[src/rtl/mem_port_arbiter.sv]
`default_nettype none
// mem_port_arbiter: shares one 32-bit memory bus between instruction fetch and load/store,
// with byte-lane steering, load extension, misalignment detection and bus timeout. Rev 1.0
module mem_port_arbiter #(
  parameter int unsigned TIMEOUT = 255
) (
  input  logic        clk,
  input  logic        rst_n,
  input  logic        if_req,
  input  logic [31:0] if_addr,
  output logic [31:0] if_rdata,
  output logic        if_done,
  output logic        if_err,
  input  logic        d_read,
  input  logic        d_write,
  input  logic [1:0]  d_size,
  input  logic        d_usign,
  input  logic [31:0] d_addr,
  input  logic [31:0] d_wdata,
  output logic [31:0] d_rdata,
  output logic        d_done,
  output logic        d_err,
  output logic        bus_req,
  output logic        bus_we,
  output logic [31:0] bus_addr,
  output logic [3:0]  bus_be,
  output logic [31:0] bus_wdata,
  input  logic        bus_ack,
  input  logic [31:0] bus_rdata
);

  localparam int unsigned CW = (TIMEOUT > 1) ? $clog2(TIMEOUT) : 1;
  localparam logic [CW-1:0] CNT_LAST = CW'(TIMEOUT - 1);

  typedef enum logic [1:0] {
    IDLE       = 2'd0,
    FETCH_WAIT = 2'd1,
    DATA_WAIT  = 2'd2,
    RESP       = 2'd3
  } state_e;

  state_e        state_q;
  logic [CW-1:0] cnt_q;
  logic [1:0]    off_q;
  logic [1:0]    size_q;
  logic          usign_q;
  logic          bus_req_q, bus_we_q;
  logic [31:0]   bus_addr_q, bus_wdata_q;
  logic [3:0]    bus_be_q;
  logic          if_done_q, if_err_q, d_done_q, d_err_q;
  logic [31:0]   if_rdata_q, d_rdata_q;

  logic          d_req;
  logic          d_mis;
  logic [1:0]    size_d;
  logic [3:0]    be_d;
  logic [31:0]   wdata_d;
  logic [31:0]   shifted;
  logic [31:0]   load_ext;
  logic          timed_out;

  // Decode of the pending data request; size 11 folds onto word.
  always_comb begin
    d_req   = d_read | d_write;
    size_d  = (d_size == 2'b11) ? 2'b10 : d_size;
    be_d    = 4'b1111;
    d_mis   = 1'b0;
    wdata_d = d_wdata;
    case (size_d)
      2'b00: begin
        be_d    = 4'b0001 << d_addr[1:0];
        wdata_d = {4{d_wdata[7:0]}};
      end
      2'b01: begin
        be_d    = 4'b0011 << d_addr[1:0];
        d_mis   = d_addr[0];
        wdata_d = {2{d_wdata[15:0]}};
      end
      default: begin
        be_d    = 4'b1111;
        d_mis   = |d_addr[1:0];
        wdata_d = d_wdata;
      end
    endcase
  end

  always_comb begin
    shifted  = bus_rdata >> {off_q, 3'b000};
    load_ext = shifted;
    case (size_q)
      2'b00:   load_ext = usign_q ? {24'd0, shifted[7:0]} : {{24{shifted[7]}}, shifted[7:0]};
      2'b01:   load_ext = usign_q ? {16'd0, shifted[15:0]} : {{16{shifted[15]}}, shifted[15:0]};
      default: load_ext = shifted;
    endcase
  end

  // An ack in the final counted cycle takes precedence over the timeout.
  assign timed_out = (TIMEOUT != 0) && (cnt_q == CNT_LAST) && !bus_ack;

  always_ff @(posedge clk or negedge rst_n) begin
    if (!rst_n) begin
      state_q     <= IDLE;
      cnt_q       <= '0;
      off_q       <= 2'b00;
      size_q      <= 2'b00;
      usign_q     <= 1'b0;
      bus_req_q   <= 1'b0;
      bus_we_q    <= 1'b0;
      bus_addr_q  <= '0;
      bus_be_q    <= '0;
      bus_wdata_q <= '0;
      if_done_q   <= 1'b0;
      if_err_q    <= 1'b0;
      if_rdata_q  <= '0;
      d_done_q    <= 1'b0;
      d_err_q     <= 1'b0;
      d_rdata_q   <= '0;
    end else begin
      case (state_q)
        IDLE: begin
          cnt_q <= '0;
          if (d_req) begin
            if (d_mis) begin
              d_done_q  <= 1'b1;
              d_err_q   <= 1'b1;
              d_rdata_q <= '0;
              state_q   <= RESP;
            end else begin
              bus_req_q   <= 1'b1;
              bus_we_q    <= d_write;
              bus_addr_q  <= {d_addr[31:2], 2'b00};
              bus_be_q    <= be_d;
              bus_wdata_q <= d_write ? wdata_d : 32'd0;
              off_q       <= d_addr[1:0];
              size_q      <= size_d;
              usign_q     <= d_usign;
              state_q     <= DATA_WAIT;
            end
          end else if (if_req) begin
            if (|if_addr[1:0]) begin
              if_done_q  <= 1'b1;
              if_err_q   <= 1'b1;
              if_rdata_q <= '0;
              state_q    <= RESP;
            end else begin
              bus_req_q   <= 1'b1;
              bus_we_q    <= 1'b0;
              bus_addr_q  <= if_addr;
              bus_be_q    <= 4'b1111;
              bus_wdata_q <= '0;
              state_q     <= FETCH_WAIT;
            end
          end
        end
        FETCH_WAIT, DATA_WAIT: begin
          if (bus_ack || timed_out) begin
            bus_req_q <= 1'b0;
            state_q   <= RESP;
            if (state_q == FETCH_WAIT) begin
              if_done_q  <= 1'b1;
              if_err_q   <= !bus_ack;
              if_rdata_q <= bus_ack ? bus_rdata : 32'd0;
            end else begin
              d_done_q  <= 1'b1;
              d_err_q   <= !bus_ack;
              d_rdata_q <= (bus_ack && !bus_we_q) ? load_ext : 32'd0;
            end
          end else begin
            cnt_q <= cnt_q + 1'b1;
          end
        end
        RESP: begin
          if_done_q <= 1'b0;
          if_err_q  <= 1'b0;
          d_done_q  <= 1'b0;
          d_err_q   <= 1'b0;
          state_q   <= IDLE;
        end
        default: state_q <= IDLE;
      endcase
    end
  end

  assign bus_req   = bus_req_q;
  assign bus_we    = bus_we_q;
  assign bus_addr  = bus_addr_q;
  assign bus_be    = bus_be_q;
  assign bus_wdata = bus_wdata_q;
  assign if_done   = if_done_q;
  assign if_err    = if_err_q;
  assign if_rdata  = if_rdata_q;
  assign d_done    = d_done_q;
  assign d_err     = d_err_q;
  assign d_rdata   = d_rdata_q;

endmodule
`default_nettype wire

[config.mk]
export PLATFORM = asap7
export DESIGN_NAME = mem_port_arbiter
export DESIGN_NICKNAME = d
export VERILOG_FILES = /design/src/rtl/mem_port_arbiter.sv
export SDC_FILE = /design/constraint.sdc
export NUM_CORES = 1
export LEC_CHECK = 0
export BUFFER_PORTS_ARGS = -buffer_cell BUFx2_ASAP7_75t_R
export CORE_MARGIN = 1
export CORE_UTILIZATION = 49
export CORNER = BC
export CTS_CLUSTER_DIAMETER = 30
export DETAILED_ROUTE_END_ITERATION = 10
export PLACE_DENSITY = 0.79
export SETUP_SLACK_MARGIN = 10.0
export SLEW_MARGIN = 20
export SYNTH_ARGS = -nofsm -noshare
export SYNTH_HDL_FRONTEND = slang
export SYNTH_SLANG_ARGS = --single-unit
[constraint.sdc]
# times in ps, capacitances in fF
create_clock -name clk -period 220 [get_ports clk]
set_input_delay 44 -clock clk [delete_from_list [all_inputs] [get_ports clk]]
set_output_delay 44 -clock clk [all_outputs]
set_load 10 [all_outputs]
==> summary.md, run 1 <==
The run finished with clean final reports. For this design the ratio of total power to cell area is 43300 nW/um2. For the sequential share of power, the log shows 24.8%.

The total count of max-transition violations in the final report was 0. The worst setup path is launched from a flop. By instance count, the cell type seen most on the critical path is BUFx6f. The depth of the worst register-to-register path is 7, and the site row count is 59. The total stage count of the critical path is 7. The overall die height came out at 18.2 um.

The later pin in the worst-skew pair is clocked with a latency of 62 ps. TritonCTS built the clock tree. Floorplan die width: 18.2 um. The startpoint identified for the worst register-to-register timing path is cnt_q[5]$_DFFE_PN0P_.

The run gives 0 as the global-route congestion overflow total. Synthesis instantiated 32 different standard cells from the library. Overall power consumption after layout is estimated at 7170 uW. The cell family contributing the most delay on the critical path is simple AND/OR/NAND/NOR gates. The internal portion of the total power is 3630 uW. Setup violations remaining at the end of the flow were counted as 0. In this run the tightest slew margin relative to its limit is 68.7%. The worst setup path is captured at a flop. The sum of buffers and inverters on the critical path is 2.

The tree built by TritonCTS fans out to 153 sinks. The run gives 0 as the hold violation count in the final report. Data on the critical path arrives at its endpoint at 270 ps. The clock passes through at most 2 buffers. The worst slack at placement is -2.00 ps, and the mean instance size in the synthesized netlist is 0.130 um2. For the achievable clock frequency, the log shows 4690 MHz. Routability-driven placement finished with a final weighted congestion of 0.590. 275 I/O pins were placed.

The tools report the cell count after synthesis as 981. The worst register-to-register path has a setup slack of 7 ps. Clock tree skew after final layout: 3.19 ps.

In this run the clock root is driven by a BUFx4. The detailed-route wire length is 3270 um, and the core occupancy in the finished layout is 64.6%. After detailed routing, the number of remaining DRC violations is 0. The number of buffers inserted during clock tree synthesis is 17.

The detailed router finished its first iteration with 304 violations. The logs give 49.9% for the initial standard-cell utilization of the core and 62.0% for the relative contribution of combinational cells to total power. The synthesized design contains 153 register bits.

The tools report the standard cell core area as 256 um2. Counting instances, the worst hold path has a depth of 4. Using the TritonRoute via totals, the vias-per-cell ratio works out to 6.92. For this block, the via count after detailed routing is 10.8k. After routing the design area is 166 um2. The final period demand of the worst path is 213 ps, and the placed standard-cell area is 158 um2.

The largest single stage delay on the critical path is 45 ps. The endpoint required time on the critical path is 276 ps, and the final HPWL from detailed placement is 2550 um. The logs give 4 for the count of TritonRoute iterations in the first routing pass and 128 um2 for the cell area after synthesis. For this design, the slowest cell found on the critical path is DFFASRHQNx1.

The min-delay analysis places its worst path in the category primary input to flop. Of the synthesized area, sequential elements account for 45.4%. The die covers 330 um2. In this run, the clock network consumes 13.1% of the power. The analysis attributes to net switching a power of 3530 uW. The tool flagged a number of max-cap violations equal to 0. Critical hold path startpoint: bus_rdata[3]. For the total number of yosys warnings, the log shows 1.

Walking the worst path, the cells encountered are OR4x1 > OR5x1 > AO32x2 > BUFx6f > NOR2x2 > BUFx6f > OAI21x1. Once detail routing completed, the nets flagged for antenna violations numbered 0. After clock tree synthesis, the clock-pin slew on the worst setup and hold paths is 14 ps. In the final layout, the share of cells above drive strength 1 is 39.6%. The worst-case IR drop observed on VDD is 22100 uV.

The capture point of the worst reg-to-reg path was if_rdata[26]$_DFFE_PN0P_. The final worst-path cycle share was 97.0%; the largest net degree at the start of global routing was 48. In this run the number of H-tree levels came out at 4. The count of input and output buffers works out to 274. Setup repair after global routing could not meet its margin everywhere. The logs give 0 for the count of antenna diodes in the layout and 6.61 ps for the worst-case setup margin in the final layout.

In this run switching power makes up 49.3% of total power. From synthesis to final layout, the design area changed by 29.6%. The number of global-route vias before repair was 9953. Actual transition at the worst max-transition pin: 100 ps. Overall fraction of global-route tracks in use: 11.8%. After detailed routing, the average wire length per cell comes to 2.10 um. In this run the worst path has a maximum fanout of 13.

First-pass GRT wire length: 4960 um. By startpoint and endpoint, the worst setup path is classified as flop to flop. The leakage power of the design is 0.0871 uW. After the last flow step, the layout net total stands at 1566. The worst hold path terminates at if_rdata[3]$_DFFE_PN0P_.
flip-flops by register name, indices dropped and copies added (netlist names):
name / flops
bus_req: 1
size_q: 2
bus_wdata: 32
usign_q: 1
if_rdata: 32
state_q: 2
d_err: 1
if_done: 1
d_done: 1
bus_be: 4
bus_we: 1
cnt_q: 8
d_rdata: 32
if_err: 1
off_q: 2
bus_addr: 32
worst register-to-register path: stages (launching register included):
cell         delay (ps)
DFFASRHQNx1          45
OR4x1                26
OR5x1                29
AO32x2               35
BUFx6f               22
NOR2x2               15
BUFx6f               21
OAI21x1              14
through the flow:
stage	std cells	hold slack [ps]	TNS [ps]
floorplan	1133	27.1	-18.5
global placement	1505	37.8	0
detailed placement	1505	38.0	-8.36
CTS	1551	1.13	0
global route	1559	0.974	0
finish	1559	2.70	0
power groups by stage:
stage          combinational (uW)  sequential, uW  clock, uW
4_1_cts                      4330            1780        942
2_1_floorplan                3490            1770          0
3_5_place_dp                 4210            1820          0
5_1_grt                      4580            1800        971
6_report                     4450            1780        939
3_3_place_gp                 4180            1810          0
logic make-up after synthesis:
kind of cell | Yosys count | share of synthesized area, %
AOI/OAI and AO/OA | 297 | 24.3
buffers and inverters | 267 | 11.3
and+or+nand+nor | 259 | 18.5
DFF | 153 | 45.4
xor gates and xnor gates | 4 | 0.502
other | 1 | 0.0342
per-layer routing:
metal / GRT usage, % / vias up / wire, um
M2: 25.5 / 5671 / 1020
M3: 23.9 / 944 / 1620
M5: 4.04 / 2 / 186
M1: - / 3965 / -
M4: 4.56 / 207 / 447
M7: 0 / - / 0
M6: 0 / 2 / 0
layout make-up:
type / instances / area, um2
clock buffer: 19 / 3.62
sequential: 153 / 58.0
tie: 153 / 6.69
multi-input combinational: 561 / 55.6
tap: 118 / 3.44
clock inverter: 12 / 1.52
fill: 1389 / 90.7
timing repair buffer: 347 / 28.2
inverter: 196 / 8.60
repair_timing:
item,in CTS,in global routing
hold endpoints to repair,16,0
setup buffers,10,6
hold buffers,3,0
setup endpoints to repair,63,66
pin swaps,2,11
cloned,2,2
gates resized for setup,4,17
worst max-delay path by stage:
| stage | startpoint | to | slack (ps) |
|---|---|---|---|
| final | cnt_q[5]$_DFFE_PN0P_ | if_rdata[26]$_DFFE_PN0P_ | 7 |
| after global routing | cnt_q[5]$_DFFE_PN0P_ | if_rdata[11]$_DFFE_PN0P_ | 3 |
| after CTS | cnt_q[3]$_DFFE_PN0P_ | if_rdata[18]$_DFFE_PN0P_ | 9 |
| after detailed placement | d_write | bus_wdata[24]$_DFFE_PN0P_ | -2 |
| after global placement | d_write | bus_wdata[27]$_DFFE_PN0P_ | 1 |
| after floorplan | cnt_q[4]$_DFFE_PN0P_ | if_rdata[0]$_DFFE_PN0P_ | -0.9 |
layout by cell type (no fill, tap or decap), drive strengths merged, types with 39 or more instances in the layout:
cell type	instances
INV	206
TIEHI	153
OA21	51
DFFASRHQN	153
OAI21	42
AO21	123
BUF	366
OR2	42
AND2	47
OR3	43
NAND2	39
cells in the mapped netlist:
| master | number | area (um2) |
|---|---|---|
| INVx1 | 195 | 8.53 |
| DFFASRHQNx1 | 153 | 58.0 |
| AO21x1 | 123 | 10.8 |
| BUFx2 | 55 | 4.01 |
| OA21x2 | 51 | 5.21 |
| AND2x2 | 47 | 4.11 |
| OR3x1 | 43 | 3.76 |
| OAI21x1 | 42 | 4.90 |
| OR2x2 | 42 | 3.67 |
| AND3x1 | 38 | 3.32 |
| NAND2x1 | 37 | 3.24 |
| OA211x2 | 35 | 4.08 |
| OR4x1 | 31 | 3.16 |
| AOI21x1 | 17 | 1.98 |
| OAI22x1 | 16 | 2.33 |
| AO22x1 | 8 | 1.05 |
| BUFx3 | 6 | 0.525 |
| BUFx6f | 6 | 0.875 |
| NOR2x1 | 6 | 0.525 |
| BUFx4f | 4 | 0.467 |
| OR4x2 | 4 | 0.467 |
| OR5x1 | 4 | 0.467 |
| XNOR2x2 | 4 | 0.642 |
| AO32x1 | 3 | 0.350 |
| AND4x2 | 2 | 0.233 |
| AOI211x1 | 2 | 0.350 |
| NOR3x1 | 2 | 0.321 |
| AND5x1 | 1 | 0.117 |
| INVx2 | 1 | 0.0583 |
| NAND2x2 | 1 | 0.146 |
| NOR2x2 | 1 | 0.146 |
| TIEHIx1 | 1 | 0.0437 |
Note: power is estimated with default switching activity, not from simulation.
==> run 2: changes to the inputs <==
CELL_PAD_IN_SITES_DETAIL_PLACEMENT = 1   (was not set)
CELL_PAD_IN_SITES_GLOBAL_PLACEMENT = 1   (was not set)
CORE_UTILIZATION = 38   (was 49)
PLACE_DENSITY = not set   (was 0.79)
PLACE_DENSITY_LB_ADDON = 0.1   (was not set)
==> run 2 against run 1 <==
Net effect: flip-flop and latch count is the same; first-iteration DRC count grew 5.3%; count of clock-buffer cells in the layout grew 4; largest cell class unchanged; worst setup slack lost 2.6 ps; non-clock buffer count grew 12; final cell count grew 1.7%; utilization shrank 14 points; clock power grew 9%; global-route usage shrank 1.6 points; design area grew 0.72%; combinational power is essentially flat.
==> summary.md, run 2 (synthesis results as in run 1) <==
Highest-delay cell along the critical path: DFFASRHQNx1 (unchanged). For the overall fraction of global-route tracks in use, the log shows 10.2% (was 11.8%). The run gives 38.6% (was 49.9%) as the initial standard-cell utilization of the core.

The depth of the worst register-to-register path was 6 (was 7). The final period demand of the worst path was 216 ps (was 213 ps). Path class of the lowest-slack min-delay path: primary input to flop (unchanged).

The floorplan die width is 20.3 um (was 18.2 um). Highest net fanout along the worst path: 6 (was 13). The leakage power of the design was 0.0877 uW (was 0.0871 uW); the count of input and output buffers was 274 (unchanged). Commonest cells after routing, fill and taps aside: 281 x BUFx2, 194 x INVx1, 153 x DFFASRHQNx1, 153 x TIEHIx1, 122 x AO21x1 (was 277 x BUFx2, 194 x INVx1, 153 x DFFASRHQNx1, 153 x TIEHIx1, 122 x AO21x1). The number of I/O pins was 275 (unchanged); the hold violation count in the final report was 0 (unchanged). The area of the die came out at 414 um2 (was 330 um2). The actual transition at the worst max-transition pin is 114 ps (was 100 ps), and the synthesis-to-finish area growth is 30.5% (was 29.6%). The tools report the number of endpoints failing setup at the final stage as 0 (unchanged). For the area of combinational cells with multiple inputs, the log shows 55.5 um2 (was 55.6 um2).

The count of antenna diodes in the layout was 0 (unchanged); the count of TritonRoute iterations in the first routing pass was 5 (was 4). The areal power density over the cells was 43400 nW/um2 (was 43300 nW/um2). Cells traversed along the worst timing path: OR4x1 > OR5x1 > AO32x2 > BUFx3 > OR4x2 > OAI21x1 (was OR4x1 > OR5x1 > AO32x2 > BUFx6f > NOR2x2 > BUFx6f > OAI21x1). The number of levels in the clock H-tree was 4 (unchanged); the total count of max-transition violations in the final report was 0 (unchanged). Startpoint type of the worst setup path: a flop (unchanged).

The tools report the site row count as 67 (was 59). For the final hold slack, the log shows 4.18 ps (was 2.70 ps). The number of vias after detailed routing is 10.4k (was 10.8k). The endpoint required time on the critical path is 267 ps (was 276 ps), and the placed standard-cell area is 159 um2 (was 158 um2).

The global-route congestion overflow total was 0 (unchanged); the detail-routed net length per standard cell was 2.19 um (was 2.10 um). The run gives 10.3k (was 9953) as the number of global-route vias before repair. The tools report the routed length on M3 as 1680 um (was 1620 um).

The maximum cell stage delay along the critical path was 44 ps (was 45 ps). The final cell count without fillers is 1586 (was 1559). The cell count of the worst hold path came out at 4 (unchanged).

The tools report the detailed-route wire length as 3480 um (was 3270 um). The post-detailed-route count of antenna-violating nets is 0 (unchanged), and the largest net degree at the start of global routing is 48 (unchanged). Setup repair after global routing could not meet its margin everywhere. The first-pass GRT wire length is 5290 um (was 4960 um). Most common library cell in the layout ignoring fill and taps: BUFx2 (unchanged).

The storage element area is 58.0 um2 (unchanged), and the DRC violation count after routing is 0 (unchanged). Clock slew seen by the registers of the worst setup and hold paths: 13 ps (was 14 ps). The final worst-path cycle share was 98.2% (was 97.0%). Buffer depth of the longest clock path: 2 (unchanged).

Critical path class: flop to flop (unchanged). The standard cell core area came out at 331 um2 (was 256 um2). The insertion delay of the later-clocked pin in the worst-skew pair was 64 ps (was 62 ps); the clock tree skew after final layout was 4.73 ps (was 3.19 ps).

For the number of fillers in the final layout, the log shows 2442 (was 1389). The amount of wire on M4 after detailed routing is 346 um (was 447 um), and the via density per instance is 6.57 (was 6.92). Proportion of layout cells with a drive suffix above 1: 40.2% (was 39.6%).

TritonCTS built the clock tree. The buffer type at the clock tree root is BUFx4 (unchanged). The DRC marker count from the first detailed-route iteration is 320 (was 304).

For the number of maximum-capacitance violations, the log shows 0 (unchanged). The total instance count after detailed placement was 1536 (was 1505); the final HPWL from detailed placement was 2770 um (was 2550 um). Maximum vdd ir drop: 11600 uV (was 22100 uV).

Worst slew margin relative to its limit: 64.4% (was 68.7%). The flow ran to the end, and the final reports show no timing, DRC or antenna violations. The worst path arrival time was 263 ps (was 270 ps). The number of nets in the final layout was 1577 (was 1566); the number of buffers inserted during clock tree synthesis was 17 (unchanged). The tools report the final design instance area without fill as 167 um2 (was 166 um2). For the sum of routed wire segments on M2, the log shows 1270 um (was 1020 um).

The overall die height was 20.3 um (was 18.2 um). The critical path capture point type is a flop (unchanged). The logs give 153 (unchanged) for the count of clock tree sinks and 0.590 (about the same) for the last weighted congestion value of the routability-driven placer. The run gives 4630 MHz (was 4690 MHz) as the achievable clock frequency.
-- run 2: cell count changes in the layout (fill, tap and decap cells not counted), sizes merged --
| cell | before | now |
|---|---|---|
| BUF | 366 | 382 |
| INV | 206 | 204 |
| CKINVDC | 2 | 0 |
| NAND2 | 39 | 38 |
-- run 2: final timing paths --
path	from	end	slack, ps
hold / removal	bus_rdata[2]	if_rdata[2]$_DFFE_PN0P_	4
setup reg to reg	cnt_q[3]$_DFFE_PN0P_	if_rdata[23]$_DFFE_PN0P_	4
setup / recovery	cnt_q[3]$_DFFE_PN0P_	if_rdata[23]$_DFFE_PN0P_	4
hold reg to reg	if_rdata[26]$_DFFE_PN0P_	if_rdata[26]$_DFFE_PN0P_	38
min in group asynchronous	rst_n	bus_wdata[20]$_DFFE_PN0P_	7
max in group asynchronous	rst_n	d_done$_DFFE_PN0P_	127
-- run 2: per-layer routing --
metal / track usage [%] / vias to the layer above / part of all wire (%)
M2: 21.8 / 5678 / 37
M7: 0 / - / 0
M3: 20.6 / 596 / 48
M1: - / 3986 / -
M4: 4.23 / 165 / 9.9
M6: 0 / 0 / 0
M5: 3.38 / 0 / 5.0
-- run 2: critical path: cells and delay by family (launching register included) --
family	cells	cell delay [ps]
compound gates	2	42
buf+inv	1	22
flops	1	44
simple gates	3	89
-- run 2: cell type report --
| type | instances | area share [%] |
|---|---|---|
| clock buffer | 23 | 2.72 |
| clock inverter | 8 | 0.411 |
| inverter | 196 | 5.16 |
| multi-input combinational | 560 | 33.3 |
| sequential | 153 | 34.8 |
| tap | 134 | 2.34 |
| tie | 153 | 4.01 |
| timing repair buffer | 359 | 17.3 |
-- run 2: what timing repair did --
item	in CTS	in global routing
pin swaps	5	8
setup endpoints to repair	70	45
setup buffers	6	0
cloned	3	1
hold buffers	6	3
gates resized for setup	10	13
hold endpoints to repair	36	6
-- run 2: report_power, final --
group	switching [uW]	total, uW	internal (uW)
combinational	2860	4450	1580
clock	423	1020	593
sequential	218	1770	1550
total	3510	7240	3730
-- run 2: per-stage QoR --
step | setup TNS (ps) | power [uW] | setup slack (ps) | util (%)
final | 0 | 7240 | 3.96 | 50.4
after global routing | -6.27 | 7460 | -1.13 | 50.4
after CTS | 0 | 7230 | 3.08 | 50.2
after detailed placement | -27.0 | 6120 | -2.73 | 48.1
after global placement | -2.89 | 6090 | -0.528 | 48.1
after floorplan | -18.5 | 5260 | -0.923 | -
==> run 3: changes to the inputs <==
RECOVER_POWER = 25   (was not set)
==> run 3 against run 2 <==
Net effect: utilization decreased by 0.084 points; count of clock-buffer cells in the layout unchanged; sequential power about the same; non-clock buffer count unchanged; global-route usage unchanged; design area decreased by 0.17%; final cell count unchanged; combinational power about the same; critical path type unchanged; largest power group unchanged.
==> summary.md, run 3 (synthesis results as in run 1) <==
The clock tree skew after final layout was 4.66 ps (was 4.73 ps); the actual transition at the worst max-transition pin was 139 ps (was 114 ps). The logs give 4 (unchanged) for the number of levels in the clock H-tree and 10.3k (unchanged) for the number of global-route vias before repair. The achievable clock frequency is 4630 MHz (about the same). The tools report the insertion delay of the later-clocked pin in the worst-skew pair as 64 ps (about the same). Most common library cell in the layout ignoring fill and taps: BUFx2 (unchanged). The critical path capture point type was a flop (unchanged).

The path class of the lowest-slack min-delay path was primary input to flop (unchanged). The run gives 1270 um (unchanged) as the sum of routed wire segments on M2. The count of input and output buffers was 274 (unchanged); the initial standard-cell utilization of the core was 38.6% (unchanged). The areal power density over the cells was 43400 nW/um2 (about the same); the site row count was 67 (unchanged). The tools report the post-route setup TNS as 0 ps (unchanged). The amount of wire on M4 after detailed routing is 342 um (was 346 um).

Floorplan die width: 20.3 um (unchanged). Top metal layer carrying routed signals: M5 (unchanged). The standard cell core area is 331 um2 (unchanged), and the worst-case setup margin in the final layout is 3.84 ps (was 3.96 ps). The buffer type at the clock tree root is BUFx4 (unchanged).

The tools report the number of buffers inserted during clock tree synthesis as 17 (unchanged). The via density per instance is 6.56 (was 6.57). Startpoint type of the worst setup path: a flop (unchanged). The count of TritonRoute iterations in the first routing pass is 5 (unchanged), and the cell count of the worst hold path is 4 (unchanged).

The post-detailed-route count of antenna-violating nets came out at 0 (unchanged). The logs give 5290 um (unchanged) for the first-pass GRT wire length and 0 (unchanged) for the count of antenna diodes in the layout. The highest net fanout along the worst path came out at 6 (unchanged). The tools report the leakage power of the design as 0.0874 uW (was 0.0877 uW). Maximum vdd ir drop: 11600 uV (about the same).

The capture point of the worst reg-to-reg path was if_rdata[23]$_DFFE_PN0P_ (unchanged). The clock slew seen by the registers of the worst setup and hold paths is 13 ps (about the same). The power after layout is 7230 uW (was 7240 uW). For the number of maximum-capacitance violations, the log shows 0 (unchanged).

The final period demand of the worst path works out to 216 ps (about the same). The number of endpoints failing setup at the final stage was 0 (unchanged). The final worst-path cycle share is 98.3% (was 98.2%). The largest net degree at the start of global routing is 48 (unchanged), and the routed length on M3 is 1680 um (about the same).

The source of the worst register-to-register timing path was cnt_q[3]$_DFFE_PN0P_ (unchanged). The tools report the hold violation count in the final report as 0 (unchanged). The endpoint required time on the critical path is 267 ps (about the same).

The overall die height is 20.3 um (unchanged). The number of nets in the final layout is 1577 (unchanged). The final hold slack came out at 4.32 ps (was 4.18 ps). The end point of the most critical hold path was if_rdata[2]$_DFFE_PN0P_ (unchanged). Reg-to-reg setup timing slack: 4 ps (about the same).

Setup repair after global routing could not meet its margin everywhere. The proportion of layout cells with a drive suffix above 1 came out at 40.2% (unchanged). Critical hold path startpoint: bus_rdata[2] (unchanged). The buffer depth of the longest clock path came out at 2 (unchanged).

The global-route congestion overflow total was 0 (unchanged). The run gives 2443 (was 2442) as the number of fillers in the final layout. TritonCTS built the clock tree. The maximum cell stage delay along the critical path came out at 44 ps (about the same). The critical path class is flop to flop (unchanged). The detail-routed net length per standard cell was 2.19 um (about the same). The depth of the worst register-to-register path came out at 6 (unchanged). Number of I/O pins: 275 (unchanged).

The logs give 2770 um (unchanged) for the final HPWL from detailed placement and 0 (unchanged) for the total count of max-transition violations in the final report. The worst slack at placement came out at -2.73 ps (unchanged). The run finished with clean final reports.

The last weighted congestion value of the routability-driven placer was 0.590 (unchanged). The run gives 263 ps (about the same) as the worst path arrival time. Highest-delay cell along the critical path: DFFASRHQNx1 (unchanged).

For the number of vias after detailed routing, the log shows 10.4k (about the same). The tools report the worst slew margin relative to its limit as 56.7% (was 64.4%). Commonest cells after routing, fill and taps aside: 288 x BUFx2, 194 x INVx1, 153 x DFFASRHQNx1, 153 x TIEHIx1, 122 x AO21x1 (was 281 x BUFx2, 194 x INVx1, 153 x DFFASRHQNx1, 153 x TIEHIx1, 122 x AO21x1).

The DRC marker count from the first detailed-route iteration was 343 (was 320); the area of the die was 414 um2 (unchanged). For the count of clock tree sinks, the log shows 153 (unchanged). The DRC violation count after routing is 0 (unchanged), and the detailed-route wire length is 3480 um (about the same). The run gives 10.2% (unchanged) as the overall fraction of global-route tracks in use. Cells traversed along the worst timing path: OR4x1 > OR5x1 > AO32x2 > BUFx3 > OR4x2 > OAI21x1 (unchanged).

The synthesis-to-finish area growth was 30.3% (was 30.5%).
==> run 3: changes by cell type in the layout (fill, tap and decap cells not counted) <==
cell    change
BUFx2       +7
BUFx3       -4
BUFx6f      -3
==> run 3: routing by layer <==
layer	track usage, %	up-vias
M3	20.6	595
M2	21.8	5653
M6	0	0
M5	3.38	0
M7	0	-
M4	4.23	165
M1	-	3986
==> run 3: how the worst max path moves through the flow <==
| stage | startpoint | to | slack (ps) | cells after the start |
|---|---|---|---|---|
| 2_1_floorplan | cnt_q[4]$_DFFE_PN0P_ | if_rdata[0]$_DFFE_PN0P_ | -0.9 | 7 |
| 3_3_place_gp | cnt_q[4]$_DFFE_PN0P_ | if_rdata[2]$_DFFE_PN0P_ | -0.5 | 6 |
| 3_5_place_dp | d_write | bus_wdata[25]$_DFFE_PN0P_ | -3 | 6 |
| 4_1_cts | cnt_q[3]$_DFFE_PN0P_ | if_rdata[23]$_DFFE_PN0P_ | 3 | 6 |
| 5_1_grt | cnt_q[3]$_DFFE_PN0P_ | if_rdata[23]$_DFFE_PN0P_ | -1 | 6 |
| 6_report | cnt_q[3]$_DFFE_PN0P_ | if_rdata[23]$_DFFE_PN0P_ | 4 | 6 |
==> run 3: layout make-up <==
class	instances	area [um2]	share of cell area (%)
Tap cell	134	3.91	2.35
Timing Repair Buffer	359	28.6	17.2
Inverter	196	8.60	5.16
Sequential cell	153	58.0	34.8
Tie cell	153	6.69	4.02
Clock inverter	8	0.685	0.411
Multi-Input combinational cell	560	55.5	33.3
Clock buffer	23	4.53	2.72
==> run 3: metrics by stage <==
| step | cells | cell area (um2) | util [%] |
|---|---|---|---|
| 6_report | 1586 | 167 | 50.3 |
| 5_1_grt | 1586 | 167 | 50.3 |
| 4_1_cts | 1582 | 166 | 50.2 |
| 3_5_place_dp | 1536 | 159 | 48.1 |
| 3_3_place_gp | 1536 | 159 | 48.1 |
| 2_1_floorplan | 1133 | 135 | - |
==> run 3: worst max-delay path, delay by kind of cell, from the launching register on <==
family	cells	cell delay [ps]
flip-flops	1	44
buffers and inverters	1	22
AO/OA/AOI/OAI	2	42
AND/OR/NAND/NOR	3	89
==> run 3: power by group <==
| part | leakage, uW | total, uW | internal, uW | switching, uW |
|---|---|---|---|---|
| registers | 0.0170 | 1770 | 1550 | 218 |
| clock network | 0.00478 | 1010 | 593 | 421 |
| logic | 0.0656 | 4440 | 1580 | 2860 |
==> run 3: repair_timing <==
| action | CTS | global route |
|---|---|---|
| setup endpoints to repair | 70 | 45 |
| hold endpoints to repair | 36 | 6 |
| pin swaps | 5 | 8 |
| hold buffers | 6 | 3 |
| gates cloned | 3 | 1 |
| setup buffers | 6 | 0 |
| resized for setup | 10 | 13 |
